**src/rtl/y_multicycle_ctrl.sv**
```systemverilog
// Multicycle RV32I-subset control unit: FETCH/DECODE/EXEC/MEM/WB sequencer with memory wait timeout.
// Optional performance counters are enabled by defining Y_MULTICYCLE_CTRL_PERF_EN.
module y_multicycle_ctrl #(
  parameter int MEM_WAIT_MAX = 15
) (
  input  logic        clk,
  input  logic        rst_n,
  input  logic        start,
  input  logic [31:0] ins,
  input  logic        zero,
  input  logic        mem_ready,
  output logic        pc_we,
  output logic [1:0]  pc_sel,
  output logic        ir_we,
  output logic        RegWrite,
  output logic        ALUSrc,
  output logic        MemRead,
  output logic        MemWrite,
  output logic [2:0]  op,
  output logic [1:0]  wb_sel,
  output logic        busy,
  output logic        halted,
  output logic        fault,
  output logic [31:0] cyc_cnt,
  output logic [31:0] ret_cnt
);

  typedef enum logic [2:0] {
    IDLE, FETCH, DECODE, EXEC, MEM, WB, HALT, FAULT
  } state_e;

  typedef enum logic [2:0] {
    C_R, C_I, C_LW, C_SW, C_BEQ, C_JAL, C_BAD
  } cls_e;

  localparam logic [6:0]  OPC_R    = 7'b0110011;
  localparam logic [6:0]  OPC_I    = 7'b0010011;
  localparam logic [6:0]  OPC_LW   = 7'b0000011;
  localparam logic [6:0]  OPC_SW   = 7'b0100011;
  localparam logic [6:0]  OPC_BEQ  = 7'b1100011;
  localparam logic [6:0]  OPC_JAL  = 7'b1101111;
  localparam logic [31:0] INS_HALT = 32'h0000_0073;

  localparam logic [2:0] OP_AND = 3'b000;
  localparam logic [2:0] OP_OR  = 3'b001;
  localparam logic [2:0] OP_ADD = 3'b010;
  localparam logic [2:0] OP_SUB = 3'b110;
  localparam logic [2:0] OP_SLT = 3'b111;

  localparam logic [1:0] PC_PLUS4  = 2'b00;
  localparam logic [1:0] PC_BRANCH = 2'b01;
  localparam logic [1:0] PC_JUMP   = 2'b10;
  localparam logic [1:0] WB_ALU    = 2'b00;
  localparam logic [1:0] WB_MEM    = 2'b01;
  localparam logic [1:0] WB_PC4    = 2'b10;

  // Wait counter value on the last permitted cycle of a FETCH/MEM access.
  localparam logic [7:0] WAIT_LAST = 8'(MEM_WAIT_MAX - 1);

  state_e     state_q, state_d;
  cls_e       cls_q, cls_d, dec_cls;
  logic [2:0] op_q, op_d, dec_op;
  logic [7:0] wait_q, wait_d;
  logic       wait_last;
  logic       src_imm;

  // Instruction classifier; only consumed while in DECODE.
  always_comb begin
    dec_cls = C_BAD;
    dec_op  = OP_ADD;
    case (ins[6:0])
      OPC_R: begin
        if (ins[31:25] == 7'b0000000) begin
          dec_cls = C_R;
          case (ins[14:12])
            3'b000:  dec_op = OP_ADD;
            3'b111:  dec_op = OP_AND;
            3'b110:  dec_op = OP_OR;
            3'b010:  dec_op = OP_SLT;
            default: dec_cls = C_BAD;
          endcase
        end else if (ins[31:25] == 7'b0100000 && ins[14:12] == 3'b000) begin
          dec_cls = C_R;
          dec_op  = OP_SUB;
        end
      end
      OPC_I: begin
        dec_cls = C_I;
        case (ins[14:12])
          3'b000:  dec_op = OP_ADD;
          3'b111:  dec_op = OP_AND;
          3'b110:  dec_op = OP_OR;
          3'b010:  dec_op = OP_SLT;
          default: dec_cls = C_BAD;
        endcase
      end
      OPC_LW:  if (ins[14:12] == 3'b010) dec_cls = C_LW;
      OPC_SW:  if (ins[14:12] == 3'b010) dec_cls = C_SW;
      OPC_BEQ: begin
        if (ins[14:12] == 3'b000) begin
          dec_cls = C_BEQ;
          dec_op  = OP_SUB;
        end
      end
      OPC_JAL: dec_cls = C_JAL;
      default: dec_cls = C_BAD;
    endcase
  end

  assign src_imm   = (cls_q == C_I) || (cls_q == C_LW) || (cls_q == C_SW);
  assign wait_last = (wait_q == WAIT_LAST);

  // NOTE: every signal written here gets a default first, so no path can infer a latch.
  always_comb begin
    state_d  = state_q;
    cls_d    = cls_q;
    op_d     = op_q;
    pc_we    = 1'b0;
    pc_sel   = PC_PLUS4;
    ir_we    = 1'b0;
    RegWrite = 1'b0;
    ALUSrc   = 1'b0;
    MemRead  = 1'b0;
    MemWrite = 1'b0;
    op       = OP_AND;
    wb_sel   = WB_ALU;
    busy     = 1'b0;
    halted   = 1'b0;
    fault    = 1'b0;

    case (state_q)
      IDLE: if (start) state_d = FETCH;
      FETCH: begin
        busy    = 1'b1;
        MemRead = 1'b1;
        if (mem_ready) begin
          ir_we   = 1'b1;
          state_d = DECODE;
        end else if (wait_last) begin
          state_d = FAULT;
        end
      end
      DECODE: begin
        busy  = 1'b1;
        cls_d = dec_cls;
        op_d  = dec_op;
        if (ins == INS_HALT)     state_d = HALT;
        else if (dec_cls == C_BAD) state_d = FAULT;
        else                     state_d = EXEC;
      end
      EXEC: begin
        busy   = 1'b1;
        ALUSrc = src_imm;
        op     = op_q;
        case (cls_q)
          C_R, C_I:   state_d = WB;
          C_LW, C_SW: state_d = MEM;
          C_BEQ: begin
            pc_we   = 1'b1;
            pc_sel  = zero ? PC_BRANCH : PC_PLUS4;
            state_d = FETCH;
          end
          C_JAL: begin
            RegWrite = 1'b1;
            wb_sel   = WB_PC4;
            pc_we    = 1'b1;
            pc_sel   = PC_JUMP;
            state_d  = FETCH;
          end
          default: state_d = FAULT;
        endcase
      end
      MEM: begin
        busy     = 1'b1;
        ALUSrc   = src_imm;
        op       = op_q;
        MemRead  = (cls_q == C_LW);
        MemWrite = (cls_q != C_LW);
        if (mem_ready) begin
          if (cls_q == C_LW) begin
            state_d = WB;
          end else begin
            pc_we   = 1'b1;
            state_d = FETCH;
          end
        end else if (wait_last) begin
          state_d = FAULT;
        end
      end
      WB: begin
        busy     = 1'b1;
        ALUSrc   = src_imm;
        op       = op_q;
        RegWrite = 1'b1;
        wb_sel   = (cls_q == C_LW) ? WB_MEM : WB_ALU;
        pc_we    = 1'b1;
        state_d  = FETCH;
      end
      HALT:    halted = 1'b1;
      FAULT:   fault  = 1'b1;
      default: state_d = FAULT;
    endcase

    // Counter restarts whenever a FETCH or MEM access begins.
    if (state_d == state_q && (state_q == FETCH || state_q == MEM)) wait_d = wait_q + 8'd1;
    else                                                            wait_d = 8'd0;
  end

  // NOTE: sequential state uses non-blocking assignments so every flop samples pre-edge values.
  // NOTE: the latched decode is reset too, keeping outputs X-free straight out of reset.
  always_ff @(posedge clk or negedge rst_n) begin
    if (!rst_n) begin
      state_q <= IDLE;
      cls_q   <= C_BAD;
      op_q    <= OP_AND;
      wait_q  <= 8'd0;
    end else begin
      state_q <= state_d;
      cls_q   <= cls_d;
      op_q    <= op_d;
      wait_q  <= wait_d;
    end
  end

`ifdef Y_MULTICYCLE_CTRL_PERF_EN
  logic [31:0] cyc_q, ret_q;

  always_ff @(posedge clk or negedge rst_n) begin
    if (!rst_n) begin
      cyc_q <= 32'd0;
      ret_q <= 32'd0;
    end else begin
      if (busy)  cyc_q <= cyc_q + 32'd1;
      if (pc_we) ret_q <= ret_q + 32'd1;
    end
  end

  assign cyc_cnt = cyc_q;
  assign ret_cnt = ret_q;
`else
  assign cyc_cnt = 32'd0;
  assign ret_cnt = 32'd0;
`endif

endmodule

```
**config.mk**
```make
export PLATFORM = asap7
export DESIGN_NAME = y_multicycle_ctrl
export DESIGN_NICKNAME = d
export VERILOG_FILES = /design/src/rtl/y_multicycle_ctrl.sv
export SDC_FILE = /design/constraint.sdc
export NUM_CORES = 1
export LEC_CHECK = 0
export BUFFER_PORTS_ARGS = -buffer_cell BUFx2_ASAP7_75t_R
export CELL_PAD_IN_SITES_DETAIL_PLACEMENT = 0
export CELL_PAD_IN_SITES_GLOBAL_PLACEMENT = 1
export CORE_AREA = 0.8 0.8 9.4 9.6
export CORNER = BC
export CTS_BUF_LIST = BUFx8_ASAP7_75t_R
export DETAILED_ROUTE_END_ITERATION = 10
export DIE_AREA = 0 0 10.2 10.4
export HOLD_SLACK_MARGIN = 10.0
export PLACE_DENSITY_LB_ADDON = 0.1
export SYNTH_ARGS = -nofsm -noshare
export SYNTH_HDL_FRONTEND = slang
export SYNTH_SLANG_ARGS = --single-unit
```
**constraint.sdc**
```tcl
# times in ps, capacitances in fF
create_clock -name clk -period 570 [get_ports clk]
set_clock_uncertainty 5 [all_clocks]
set_input_delay 28.5 -clock clk [delete_from_list [all_inputs] [get_ports clk]]
set_output_delay 28.5 -clock clk [all_outputs]
set_load 3 [all_outputs]
```
; Yosys cells after proc, flatten, opt, wreduce, memory -nomap -nowiden
; Index checks and enable logic that the tools add are counted.
[op_classes]
add_sub_neg = 1
n_eq_ne = 27
n_reduce_logical = 15
mux = 44
[ops]
columns = cell, n
row1 = 2-to-1 mux 3 bit, 17
row2 = case mux 3 bit (6 select lines), 2
row3 = "== test 32 x 7 -> 1 bit, second input constant", 1
row4 = "== test 3 bit, second input constant", 9
row5 = case mux 3 bit (3 select lines), 3
row6 = "== test 7 x 6 -> 1 bit, second input constant", 3
row7 = "== test 3 x 2 -> 1 bit, second input constant", 5
row8 = "== test 7 bit, second input constant", 2
row9 = 2-to-1 mux 1 bit, 13
row10 = zero test 3 bit, 3
row11 = "adder 8 x 1 -> 8 bit, second input constant", 1
row12 = "== test 8 x 4 -> 1 bit, second input constant", 1
row13 = 2-to-1 mux 8 bit, 1
row14 = case mux 2 bit (2 select lines), 2
row15 = "== test 7 x 2 -> 1 bit, second input constant", 1
row16 = "== test 7 x 5 -> 1 bit, second input constant", 1
row17 = zero test 7 bit, 1
row18 = "== test 3 x 1 -> 1 bit, second input constant", 2
row19 = 2-to-1 mux 2 bit, 3
row20 = OR reduction 2 bit, 3
row21 = OR reduction 5 bit, 1
row22 = case mux 1 bit (2 select lines), 2
row23 = OR reduction 4 bit, 1
row24 = == test 3 bit, 1
row25 = 5 further kinds, 8
[totals]
ff_bits = 17
input_bits = 37
output_inout_bits = 80
elab_cells = 91

; Logic depth before layout (Yosys ltp)
; Gate-level depths: netlist (run 1).
[depth]
word_depth = 12
ltp_mapped = 7
ltp_nobuf = 6

; Worst setup path before layout (run 1)
; OpenSTA, ideal clock, no wires.
[synth_path]
kind = reg2reg
startpoint = register wait_q[0]
endpoint = register wait_q[7]
setup_ps = 14.9
required_ps = 550.1
path_buffers = 0
slack_ps = 362.0
synth_period_minus_slack_ps = 208.0
arrival_ps = 188.1
path_stages_with_launch = 7
path_cell_list = DFFASRHQNx1 > OR3x2 > OR2x2 > OR3x1 > OR2x2 > XOR2x2 > AND3x1
[synth_between]
elab_chain_cells = 7
elab_cells_between_ends = 9
classes_between = add/sub (1) / eq/ne (2) / mux (5) / reduce/logical (1)
[synth_rtl]
columns = element, line_no
row1 = start: declaration, 63  ; logic [7:0] wait_q, wait_d;
row2 = start signal: assignment, 221  ; wait_q <= wait_d;
row3 = == test 8 x 4 -> 1 bit, 111  ; assign wait_last = (wait_q == WAIT_LAST);
row4 = 2-to-1 mux 3 bit, "139, 186"
row5 = "2-to-1 mux 3 bit, on equally long branches", "179, 136"
row6 = case mux 3 bit (6 select lines), 131  ; case (state_q)
row7 = == test 3 bit, 205  ; if (state_d == state_q && (state_q == FETCH || state_q == MEM)) wait_d = wait_q + 8'd1;
row8 = logical AND 1 bit, 205
row9 = 2-to-1 mux 8 bit (*), 205
row10 = net wait_d[7], 63
; The timed path passes the listed nets; every way through them passes the cells marked *.
; A chain may end at the register's enable or synchronous reset.

; Worst setup path after layout (run 1)
[layout_path]
startpoint = register state_q[2]
endpoint = output RegWrite
[layout_between]
elab_chain_cells = 2
elab_cells_between_ends = 3
classes_between = eq/ne (2) / mux (1)
[layout_rtl]
columns = element, line_no
row1 = start: declaration, 60  ; state_e state_q, state_d;
row2 = start signal: assignment, 218  ; state_q <= state_d;
row3 = == test 3 bit or == test 3 x 2 -> 1 bit (tied branches), 131
row4 = case mux 1 bit (2 select lines) (*), 131
row5 = end: declaration, 15  ; output logic RegWrite,
; Mark *: on every way between the ends. The rest lies on a longest branch, timed or not.

==> results.txt, run 1 <==
----------------------------------------------------
[Status]
  Result of the run ... finished, final reports clean

[Synthesis]
  Yosys top cell by area ... DFFASRHQNx1_ASAP7_75t_R
  Dominant cell by count in the synthesized netlist ... BUFx2_ASAP7_75t_R
  Cell Area, Synth ... about 26 um^2
  #FFs+latches synth ... 17
  Asr flop ratio synth ... 100%
  Parity-gate share of the synthesized area counting xor and xnor cells ... around 1.9%
  Combinational family with the most area after synthesis ... simple AND/OR/NAND/NOR gates
  Mean post-synth cell area ... between 0.1 and 0.15 um^2
  Register area share after synthesis ... between 20% and 30%
  Top FF cell, synth ... DFFASRHQNx1_ASAP7_75t_R
  Yosys synthesis warning count ... 1
  Area share of fa/ha/maj cells after synthesis ... 0%
  Largest cells by area after synthesis ... DFFASRHQNx1_ASAP7_75t_R 25%, BUFx2_ASAP7_75t_R 19%, AND3x1_ASAP7_75t_R 6.5%
  Simple-gate portion of the synthesized area ... approximately a third
  Post-synth top area share ... between 20% and 30%
  Number of distinct standard cells referenced by the synthesized netlist ... 30
  Cell count after synthesis ... approximately 240
  Leading post-synthesis cells by instance count ... 68 x BUFx2_ASAP7_75t_R, 19 x AND3x1_ASAP7_75t_R, 17 x DFFASRHQNx1_ASAP7_75t_R
  Compound-cell area share of the yosys netlist ... 15.3%

[GRT]
  Vias in the first global route ... between 2000 and 2500
  Aggregate global routing overflow ... 0
  Maximum number of pins on one net before global-route repair ... 20
  GRT Resource Usage Total ... under 10%
  First-pass GRT wire length ... about 880 um

[Critical path]
  Critical path, cell by cell ... INVx1 > OR5x1 > NOR2x1 > AO21x1 > BUFx2
  Required time of the critical path ... ~540 ps
  Arrival time worst endpoint ... around 230 ps
  Cell with the biggest individual delay on the critical path ... DFFASRHQNx1_ASAP7_75t_R
  Setup crit end kind ... output pin
  Top cell family by delay on the critical path ... flip-flops
  Category of the critical setup timing path ... reg2out
  CP Max Fanout ... 15
  Setup crit start kind ... register
  Crit path buf inv count ... 2
  Slowest cell delay on critical path ... 78 ps

[STA]
  PnR worst setup slack ... a little over 300 ps
  Setup TNS ... 0 ps
  Hold Fails Final Rpt ... 0
  Minimum period implied by the final worst setup slack ... around 270 ps
  Total count of max-transition violations in the final report ... 0
  Pin slew with the least headroom to its limit ... about 110 ps
  Highest clock rate ... around 3800 MHz
  Setup repair after global routing missed its margin ... false
  Fraction of the cycle the final worst path needs ... 46.6%
  Final setup violating endpoints ... 0
  Relative slew slack ... 66.4%

[CTS]
  Number of post-CTS setup repair buffers ... 0
  Clock latency at the later pin of the worst-skew pair ... approximately 34 ps
  Clock transition at the registers of the reported paths ... between 10 and 15 ps
  Maximum buffer depth of the clock tree ... 2
  Clk Tree Root Cell ... BUFx8_ASAP7_75t_R
  Level count of the clock H-tree ... 1
  CTS tree ... built
  TritonCTS buffer count ... 3
  Number of clock sinks ... 17

[Final layout]
  Share of final-layout standard cells stronger than drive strength 1 ... approximately 28%
  Number of nets in the layout ... 343
  Fraction of the core area covered by cells at the end of the flow ... 41.0%
  Ant diodes ... 0
  Non-filler cells, final ... roughly 370
  Area growth from synthesis to layout ... 18.6%
  Final-layout fill cell count ... roughly 440

[Route]
  Length of the first detailed-routing pass in iterations ... 2
  Initial DRC Count ... 28
  Average wire per standard cell ... approximately 1.5 um
  Antenna Violating Nets Remaining ... 0
  Post-route DRC ... 0
  Total routed wirelength ... between 500 and 600 um
  Overall via count from detail_route ... about 2100
  Via-per-instance ratio ... approximately 5.8

[Run]
  Maximum capacitance violations ... 0

[Placed design]
  Routability cong. ... approximately 0.54
  Number of buffers inserted by port buffering ... 52
  Final HPWL from detailed placement ... 460 um
  DP Cell Count ... 361
  Setup slack after placement ... between 300 and 400 ps

[Die]
  Count of pins on the block boundary ... approximately 120
  Die ar. ... between 100 and 150 um^2
  Initial core utilization ... between 30 and 40%
  Placeable core region ... about 74 um^2
  Die W ... 10.2 um
  Placement row count ... 32
  Vertical die dimension ... between 10 and 15 um

[Pwr]
  Final Total Pwr ... 0.0000961 W
  Worst ir drop on vdd ... ~0.00092 V
  LEAKAGE ... approximately 15 nW
  Power density over the cells ... between 3000 and 4000 nW/um^2

[Hold path]
  Class of the most critical hold timing path ... in2reg

----------------------------------------------------
-- cell usage in the layout (no fill, tap or decap), types with 2 or more instances in the layout --
| cell type | Yosys | routed |
|---|---|---|
| AND2x2_ASAP7_75t_R | 4 | 4 |
| AND3x1_ASAP7_75t_R | 19 | 19 |
| AND4x1_ASAP7_75t_R | 10 | 10 |
| AND4x2_ASAP7_75t_R | 2 | 2 |
| AND5x1_ASAP7_75t_R | 2 | 2 |
| AO21x1_ASAP7_75t_R | 8 | 8 |
| AOI211x1_ASAP7_75t_R | 2 | 2 |
| AOI21x1_ASAP7_75t_R | 6 | 6 |
| AOI22x1_ASAP7_75t_R | 2 | 2 |
| BUFx2_ASAP7_75t_R | 68 | 56 |
| BUFx8_ASAP7_75t_R | 0 | 3 |
| DFFASRHQNx1_ASAP7_75t_R | 17 | 17 |
| INVx1_ASAP7_75t_R | 16 | 16 |
| INVx2_ASAP7_75t_R | 1 | 2 |
| NAND2x1_ASAP7_75t_R | 9 | 9 |
| NOR2x1_ASAP7_75t_R | 12 | 12 |
| NOR3x1_ASAP7_75t_R | 2 | 2 |
| OA21x2_ASAP7_75t_R | 10 | 10 |
| OAI21x1_ASAP7_75t_R | 5 | 5 |
| OR2x2_ASAP7_75t_R | 3 | 3 |
| OR3x1_ASAP7_75t_R | 15 | 15 |
| OR3x2_ASAP7_75t_R | 2 | 2 |
| OR4x1_ASAP7_75t_R | 7 | 7 |
| OR5x1_ASAP7_75t_R | 5 | 5 |
| TIEHIx1_ASAP7_75t_R | 1 | 17 |
| TIELOx1_ASAP7_75t_R | 1 | 64 |
| XOR2x2_ASAP7_75t_R | 3 | 3 |
-- timing repair --
action | CTS | global route
resized for setup | 0 | 0
hold endpoints to repair | 18 | 0
hold buffers | 4 | 0
-- final cells by class --
cell class	instances	area [um^2]	share of cell area (%)
well taps	64	1.87	6.14
repair buffers	56	4.08	13.4
clock buffers	3	0.525	1.73
tie cells	81	3.54	11.6
multi-input cells	130	13.1	43.2
inverters	17	0.758	2.49
clock inverters	1	0.0583	0.192
flip-flops and latches	17	6.44	21.2
-- flip-flops by register name (all words and copies together), names as in the netlist --
signal / cells
cls_q: 3
state_q: 3
wait_q: 8
op_q: 3
-- per-stage QoR --
step | hold slack [ps] | area (um^2)
global route | 12.9 | 30.4
global placement | 32.3 | 29.5
CTS | 12.8 | 30.4
finish | 12.6 | 30.4
detailed placement | 32.2 | 29.5
floorplan | -2.29 | 29.1
-- kinds of logic after synthesis --
kind of cell	count (synthesis)
buffers and inverters	87
DFF	17
and+or+nand+nor	92
xor gates and xnor gates	3
AOI/OAI and AO/OA	35
other	2
-- metal layers --
layer | track usage, % | wire length [um] | vias to the layer above
M3 | 11.7 | 250 | 164
M6 | 0 | 0 | 0
M1 | - | - | 814
M4 | 2.99 | 60 | 64
M2 | 13.2 | 204 | 1083
M5 | 2.81 | 40 | 0
M7 | 0 | 0 | -
-- final timing paths --
kind                                 startpoint              endpoint  slack (ps)  cells past startpoint
min reg2reg                 op_q[0]$_DFFE_PN0P_   op_q[0]$_DFFE_PN0P_          35                      1
min                                   mem_ready  state_q[1]$_DFF_PN0_          13                      3
max reg2reg                state_q[1]$_DFF_PN0_   wait_q[2]$_DFF_PN0_         317                      6
max in group asynchronous                 rst_n   op_q[2]$_DFFE_PN0P_         504                      4
max                        state_q[2]$_DFF_PN0_              RegWrite         304                      5
min in group asynchronous                 rst_n   wait_q[1]$_DFF_PN0_          17                      3
-- tightest hold or removal path, stage by stage --
cell and delay, ps:
BUFx2_ASAP7_75t_R 16, OAI21x1_ASAP7_75t_R 11, AOI22x1_ASAP7_75t_R 7
-- power by group --
part | total [W] | internal, W | switching (W)
combinational | 0.0000254 | 0.00000692 | 0.0000184
sequential | 0.0000298 | 0.0000295 | 0.000000258
clock | 0.0000410 | 0.0000244 | 0.0000165
No activity file was read; power rests on OpenSTA's default activity.
==> inputs of run 2 (changes only) <==
- ABC_AREA: unset -> 1
- CORE_AREA: 0.8 0.8 9.4 9.6 -> 0.8 0.8 10.9 11.1
- DIE_AREA: 0 0 10.2 10.4 -> 0 0 11.7 11.9
- clock period: 570 -> 230 ps (I/O delays scaled with it)
==> run 2 against run 1 <==
- core utilization down 3.3 points
- flip-flop and latch count is the same
- critical path depth rose by 3
- count of clock-buffer cells in the layout did not move
- largest power group unchanged
- sequential share of layout area fell by 4.6 points
- routed wire length is 15% higher
- highest routed layer unchanged
- synthesized cell count rose by 31%
- sequential power is 140% higher
- cell count up 26%
- combinational power grew to 2.9 times the previous value
- via count is 10% higher
- largest cell class unchanged
- die area increased by 31%
==> results.txt, run 2 <==
----------------------------------------------------
[Status]
  Result of the run ... finished, final reports clean

[CTS]
  Clk Tree Root Cell ... BUFx8_ASAP7_75t_R
  Number of clock sinks ... 17
  Level count of the clock H-tree ... 1
  Clock latency at the later pin of the worst-skew pair ... about 34 ps
  TritonCTS buffer count ... 3
  Clock transition at the registers of the reported paths ... around 11 ps
  Maximum buffer depth of the clock tree ... 2
  CTS tree ... built

[Route]
  M3 layer wire length in the routed design ... between 300 and 400 um
  Length of the first detailed-routing pass in iterations ... 4
  Top Metal Used ... M5
  Antenna Violating Nets Remaining ... 0
  Average wire per standard cell ... ~1.4 um
  M4 routed wirelength ... 33 um
  Wire length the detailed router placed on M2 ... 250 um
  Initial DRC Count ... 12
  Via-per-instance ratio ... 5.05
  Overall via count from detail_route ... 2348
  Total routed wirelength ... about 640 um
  Post-route DRC ... 0

[Synthesis]
  Cell count after synthesis ... 309
  #FFs+latches synth ... 17
  Combinational family with the most area after synthesis ... simple AND/OR/NAND/NOR gates
  Yosys synthesis warning count ... 1
  Number of distinct standard cells referenced by the synthesized netlist ... 32
  Top FF cell, synth ... DFFASRHQNx1_ASAP7_75t_R
  Post-synth top area share ... 19.5%
  Compound-cell area share of the yosys netlist ... ~15%
  Mean post-synth cell area ... between 0.1 and 0.15 um^2
  Yosys top cell by area ... DFFASRHQNx1_ASAP7_75t_R
  Leading post-synthesis cells by instance count ... 65 x BUFx2_ASAP7_75t_R, 50 x NOR2x1_ASAP7_75t_R, 35 x NAND2x1_ASAP7_75t_R
  Asr flop ratio synth ... 100%
  Cell Area, Synth ... approximately 33 um^2
  Area share of fa/ha/maj cells after synthesis ... 0%
  Parity-gate share of the synthesized area counting xor and xnor cells ... under 10%
  Register area share after synthesis ... approximately a fifth
  Largest cells by area after synthesis ... DFFASRHQNx1_ASAP7_75t_R 20%, BUFx2_ASAP7_75t_R 14%, NOR2x1_ASAP7_75t_R 13%
  Simple-gate portion of the synthesized area ... around 40%
  Dominant cell by count in the synthesized netlist ... BUFx2_ASAP7_75t_R

[Critical path]
  CP Max Fanout ... 10
  Slowest cell delay on critical path ... roughly 45 ps
  Required time of the critical path ... 214 ps
  Arrival time worst endpoint ... about 200 ps
  Crit path buf inv count ... 2
  Cell mode on critical path ... NOR2x1_ASAP7_75t_R
  Critical path, cell by cell ... BUFx6f > NAND2x2 > NOR2x2 > OAI21x1 > NOR2x1 > NOR2x1 > AO21x1 > BUFx2
  Top cell family by delay on the critical path ... simple AND/OR/NAND/NOR gates
  Cell with the biggest individual delay on the critical path ... DFFASRHQNx1_ASAP7_75t_R
  Setup crit end kind ... output pin
  Setup crit start kind ... register
  Category of the critical setup timing path ... reg2out

[Die]
  Count of pins on the block boundary ... between 100 and 150
  Die W ... 11.7 um
  Placeable core region ... ~100 um^2
  Vertical die dimension ... ~12 um
  Initial core utilization ... around a third
  Placement row count ... 38
  Die ar. ... ~140 um^2

[STA]
  PnR worst setup slack ... approximately 8.5 ps
  Relative slew slack ... 75.0%
  Highest clock rate ... ~4500 MHz
  Fraction of the cycle the final worst path needs ... 96.3%
  Hold Fails Final Rpt ... 0
  Total count of max-transition violations in the final report ... 0
  Minimum period implied by the final worst setup slack ... approximately 220 ps
  Final Hold Slack ... about 13 ps
  Final setup violating endpoints ... 0
  Pin slew with the least headroom to its limit ... approximately 80 ps
  Setup repair after global routing missed its margin ... true

[Pwr]
  Power density over the cells ... 6380 nW/um^2
  Worst ir drop on vdd ... 0.00150 V
  LEAKAGE ... approximately 22 nW

[Final layout]
  Share of final-layout standard cells stronger than drive strength 1 ... approximately 29%
  Top reg by flops ... wait_q
  Fraction of the core area covered by cells at the end of the flow ... a little under two fifths
  Ant diodes ... 0
  Max FFs per register ... 8
  Highest-count cells in the layout ignoring fill and taps ... 64 x TIELOx1_ASAP7_75t_R, 61 x BUFx2_ASAP7_75t_R, 50 x NOR2x1_ASAP7_75t_R
  Most common library cell in the layout ignoring fill and taps ... TIELOx1_ASAP7_75t_R
  Area growth from synthesis to layout ... 17.9%
  Final design area excluding fillers ... between 30 and 40 um^2
  Number of nets in the layout ... ~430

[GRT]
  GRT Resource Usage Total ... about 5.6%
  First-pass GRT wire length ... around 1.0 mm
  Aggregate global routing overflow ... 0
  Maximum number of pins on one net before global-route repair ... 18
  Vias in the first global route ... 2301

[Placed design]
  Routability cong. ... roughly 0.53
  Total placed instance area ... about 37 um^2
  Final HPWL from detailed placement ... 571 um
  Setup slack after placement ... 3.99 ps
  Number of buffers inserted by port buffering ... 52

[Hold path]
  Class of the most critical hold timing path ... in2async

[Run]
  Maximum capacitance violations ... 0

----------------------------------------------------
-- run 2: changes by cell type after synthesis, moves of 5 or more --
cell | before | now
AND4x1_ASAP7_75t_R | 10 | 5
OAI21x1_ASAP7_75t_R | 5 | 14
AOI21x1_ASAP7_75t_R | 6 | 12
INVx1_ASAP7_75t_R | 16 | 33
AND2x2_ASAP7_75t_R | 4 | 17
OR5x1_ASAP7_75t_R | 5 | 0
OR3x1_ASAP7_75t_R | 15 | 0
OR4x1_ASAP7_75t_R | 7 | 2
NAND2x1_ASAP7_75t_R | 9 | 35
NOR3x1_ASAP7_75t_R | 2 | 10
NOR2x1_ASAP7_75t_R | 12 | 50
AND3x1_ASAP7_75t_R | 19 | 6
-- run 2: final cells by class --
type | instances | area, um^2
clock buffer | 3 | 0.525
clock inverter | 1 | 0.0583
fill | 593 | 64.2
inverter | 36 | 1.75
multi-input combinational | 183 | 19.1
sequential | 17 | 6.44
tap | 76 | 2.22
tie | 81 | 3.54
timing repair buffer | 68 | 5.23
-- run 2: path summary, 6_finish.rpt --
kind	slack, ps	end	from	cells after the start
min reg2reg	39	cls_q[0]$_DFFE_PN0P_	cls_q[0]$_DFFE_PN0P_	1
min	13	state_q[1]$_DFF_PN0_	rst_n	4
min in group clk	13	cls_q[0]$_DFFE_PN0P_	ins[5]	5
max in group asynchronous	175	cls_q[1]$_DFFE_PN1P_	rst_n	4
max reg2reg	11	wait_q[0]$_DFF_PN0_	state_q[1]$_DFF_PN0_	9
max	8	pc_we	state_q[1]$_DFF_PN0_	8
-- run 2: cells by family (layout without fill, tap and decap cells) --
group / after synthesis / in the layout
compound gates: 43 / 43
xor+xnor: 6 / 6
buf+inv: 107 / 108
flops: 17 / 17
other cells: 2 / 81
simple gates: 134 / 134
-- run 2: worst min-delay path, stage by stage --
cell and delay, ps:
BUFx2_ASAP7_75t_R 10, BUFx2_ASAP7_75t_R 11, BUFx2_ASAP7_75t_R 11, BUFx2_ASAP7_75t_R 30
-- run 2: per-stage QoR --
step           total power [W]  TNS (ps)  cells
3_3_place_gp          0.000146         0    451
6_report              0.000248         0    465
3_5_place_dp          0.000146         0    451
4_1_cts               0.000250         0    465
2_1_floorplan         0.000146         0    388
5_1_grt               0.000258     -1.57    465
-- run 2: report_power, final --
| group | total, W | switching, W | internal [W] |
|---|---|---|---|
| clock network | 0.000101 | 0.0000403 | 0.0000605 |
| logic | 0.0000747 | 0.0000546 | 0.0000201 |
| registers | 0.0000727 | 0.0000000755 | 0.0000727 |
-- run 2: routing by layer --
metal  global-route usage [%]  vias to the layer above
M7                          0                        -
M6                          0                        0
M5                       2.61                        0
M4                       1.45                       73
M3                       11.4                      123
M2                       11.8                     1170
M1                          -                      982
-- run 2: what timing repair did --
action	4_1_cts	5_1_grt
endpoints found under the hold margin	20	0
endpoints found under the setup margin	1	9
setup buffers	1	0
hold buffers	9	0
pin swaps	0	1
cloned	0	0
resized for setup	0	3
==> inputs of run 3 (changes only) <==
--- a/constraint.sdc
+++ b/constraint.sdc
@@ -4,3 +4,3 @@
 set_input_delay 11.5 -clock clk [delete_from_list [all_inputs] [get_ports clk]]
 set_output_delay 11.5 -clock clk [all_outputs]
-set_load 3 [all_outputs]
+set_load 0.5 [all_outputs]
==> run 3 against run 2 <==
- setup slack better by 1.5 ps
- routed wire length is 0.63% lower
- fmax is 0.67% higher
- core utilization hardly changed
- clock power hardly changed
- cell count stayed put
- flip-flop and latch count stayed put
- combinational power is 28% lower
- power is 8.2% lower
- worst hold slack worse by 0.50 ps
- critical endpoint is now wait_q[0]$_DFF_PN0_
==> results.txt, run 3 (same netlist as run 2, synthesis figures left out) <==
----------------------------------------------------
[Final layout]
  Share of final-layout standard cells stronger than drive strength 1 ... 28.5%
  Ant diodes ... 0
  Final design area excluding fillers ... between 30 and 40 um^2
  Area growth from synthesis to layout ... 17.9%
  Most common library cell in the layout ignoring fill and taps ... TIELOx1_ASAP7_75t_R
  Top reg by flops ... wait_q
  Number of nets in the layout ... 427
  Highest-count cells in the layout ignoring fill and taps ... 64 x TIELOx1_ASAP7_75t_R, 61 x BUFx2_ASAP7_75t_R, 50 x NOR2x1_ASAP7_75t_R
  Max FFs per register ... 8
  Final-layout fill cell count ... 623

[STA]
  PnR worst setup slack ... between 9 and 10 ps
  Setup TNS ... 0 ps
  Total count of max-transition violations in the final report ... 0
  Fraction of the cycle the final worst path needs ... a little over nine tenths
  Minimum period implied by the final worst setup slack ... roughly 220 ps
  Setup repair after global routing missed its margin ... false
  Highest clock rate ... between 4000 and 5000 MHz
  Pin slew with the least headroom to its limit ... about 80 ps
  Final setup violating endpoints ... 0
  Relative slew slack ... around 75%
  Hold Fails Final Rpt ... 0
  Final Hold Slack ... between 10 and 15 ps

[Critical path]
  Category of the critical setup timing path ... reg2reg
  CP Max Fanout ... 10
  Beginning of the worst register-to-register path ... state_q[1]$_DFF_PN0_
  Required time of the critical path ... approximately 250 ps
  R2R setup slack ... between 9 and 10 ps
  Setup crit start kind ... register
  Capture instance of the worst register-to-register path ... wait_q[0]$_DFF_PN0_
  Setup crit end kind ... register
  Cell count of the worst reg-to-reg path ... 9
  Source of the critical timing path ... state_q[1]$_DFF_PN0_
  Arrival time worst endpoint ... roughly 240 ps

[Die]
  Initial core utilization ... ~32%
  Die W ... 11.7 um
  Placeable core region ... about 100 um^2
  Count of pins on the block boundary ... around 120
  Placement row count ... 38
  Vertical die dimension ... around 12 um
  Die ar. ... 139 um^2

[Route]
  Wire length the detailed router placed on M2 ... roughly 240 um
  M4 routed wirelength ... 39 um
  Average wire per standard cell ... around 1.4 um
  Via-per-instance ratio ... 5.07
  M3 layer wire length in the routed design ... approximately 300 um
  Antenna Violating Nets Remaining ... 0
  Overall via count from detail_route ... ~2400
  Initial DRC Count ... 41
  Post-route DRC ... 0
  Length of the first detailed-routing pass in iterations ... 2
  Total routed wirelength ... approximately 630 um

[Placed design]
  Total placed instance area ... approximately 37 um^2
  Routability cong. ... between 0.5 and 0.6
  Setup slack after placement ... about 4.4 ps
  Number of buffers inserted by port buffering ... 52
  Final HPWL from detailed placement ... 571 um

[GRT]
  First-pass GRT wire length ... 1.02 mm
  Vias in the first global route ... ~2400
  Aggregate global routing overflow ... 0
  Maximum number of pins on one net before global-route repair ... 18
  GRT Resource Usage Total ... ~5.6%

[Pwr]
  Worst ir drop on vdd ... 0.00178 V
  Power density over the cells ... 5860 nW/um^2
  LEAKAGE ... 21.6 nW

[CTS]
  Clock transition at the registers of the reported paths ... approximately 11 ps
  Clock latency at the later pin of the worst-skew pair ... about 34 ps
  Clk Tree Root Cell ... BUFx8_ASAP7_75t_R
  CTS tree ... built
  Level count of the clock H-tree ... 1
  TritonCTS buffer count ... 3
  Number of clock sinks ... 17
  Maximum buffer depth of the clock tree ... 2

[Run]
  Maximum capacitance violations ... 0

[Status]
  Result of the run ... finished, final reports clean

[Hold path]
  Class of the most critical hold timing path ... in2async

----------------------------------------------------
[run 3: cell count changes in the layout (fill, tap and decap cells not counted)]
cell                delta
AND3x1_ASAP7_75t_R     +1
AND3x2_ASAP7_75t_R     -1
[run 3: routing by layer]
| metal | vias up | share of wire [%] | GRT usage (%) |
|---|---|---|---|
| M1 | 982 | - | - |
| M5 | 0 | 7.6 | 2.61 |
| M4 | 73 | 6.2 | 1.65 |
| M6 | 0 | 0 | 0 |
| M3 | 129 | 48 | 11.5 |
| M7 | - | 0 | 0 |
| M2 | 1174 | 38 | 11.8 |
[run 3: how the worst max path moves through the flow]
stage | to | slack [ps] | cells past startpoint
3_3_place_gp | wait_q[0]$_DFF_PN0_ | 5 | 8
5_1_grt | pc_we | 0.4 | 7
2_1_floorplan | wait_q[0]$_DFF_PN0_ | 34 | 10
3_5_place_dp | wait_q[0]$_DFF_PN0_ | 4 | 8
4_1_cts | pc_we | 5 | 8
6_report | wait_q[0]$_DFF_PN0_ | 10 | 9
[run 3: critical path, cell delays in order (launching register included)]
cell and delay [ps]:
DFFASRHQNx1_ASAP7_75t_R 45, BUFx6f_ASAP7_75t_R 21, NAND2x2_ASAP7_75t_R 14, NOR2x2_ASAP7_75t_R 15, AOI21x1_ASAP7_75t_R 17, NOR2x1_ASAP7_75t_R 12
NOR2x1_ASAP7_75t_R 10, NAND2x1_ASAP7_75t_R 8, AOI21x1_ASAP7_75t_R 37, NOR3x1_ASAP7_75t_R 24
[run 3: what timing repair did]
item / 4_1_cts / 5_1_grt
hold endpoints to repair: 21 / 0
endpoints found under the setup margin: 1 / 2
hold buffers: 9 / 0
gates resized for setup: 0 / 2
setup buffers: 1 / 0
[run 3: cell type report]
type / count / area (um^2) / share of cell area (%)
tie: 81 / 3.54 / 9.11
multi-input combinational: 183 / 19.1 / 49.2
clock buffer: 3 / 0.525 / 1.35
tap: 76 / 2.22 / 5.70
inverter: 36 / 1.75 / 4.50
sequential: 17 / 6.44 / 16.6
timing repair buffer: 68 / 5.23 / 13.5
clock inverter: 1 / 0.0583 / 0.150
[run 3: where the power goes]
part           switching, W  total [W]  internal (W)
combinational     0.0000338  0.0000540     0.0000201
sequential     0.0000000671  0.0000727     0.0000726
clock             0.0000408   0.000101     0.0000605
[run 3: metrics by stage]
step | cells | total power, W | util (%)
after detailed placement | 451 | 0.000125 | 36.3
final | 465 | 0.000228 | 37.7
after floorplan | 388 | 0.000124 | -
after global routing | 465 | 0.000237 | 37.7
after global placement | 451 | 0.000125 | 36.3
after CTS | 465 | 0.000229 | 37.7
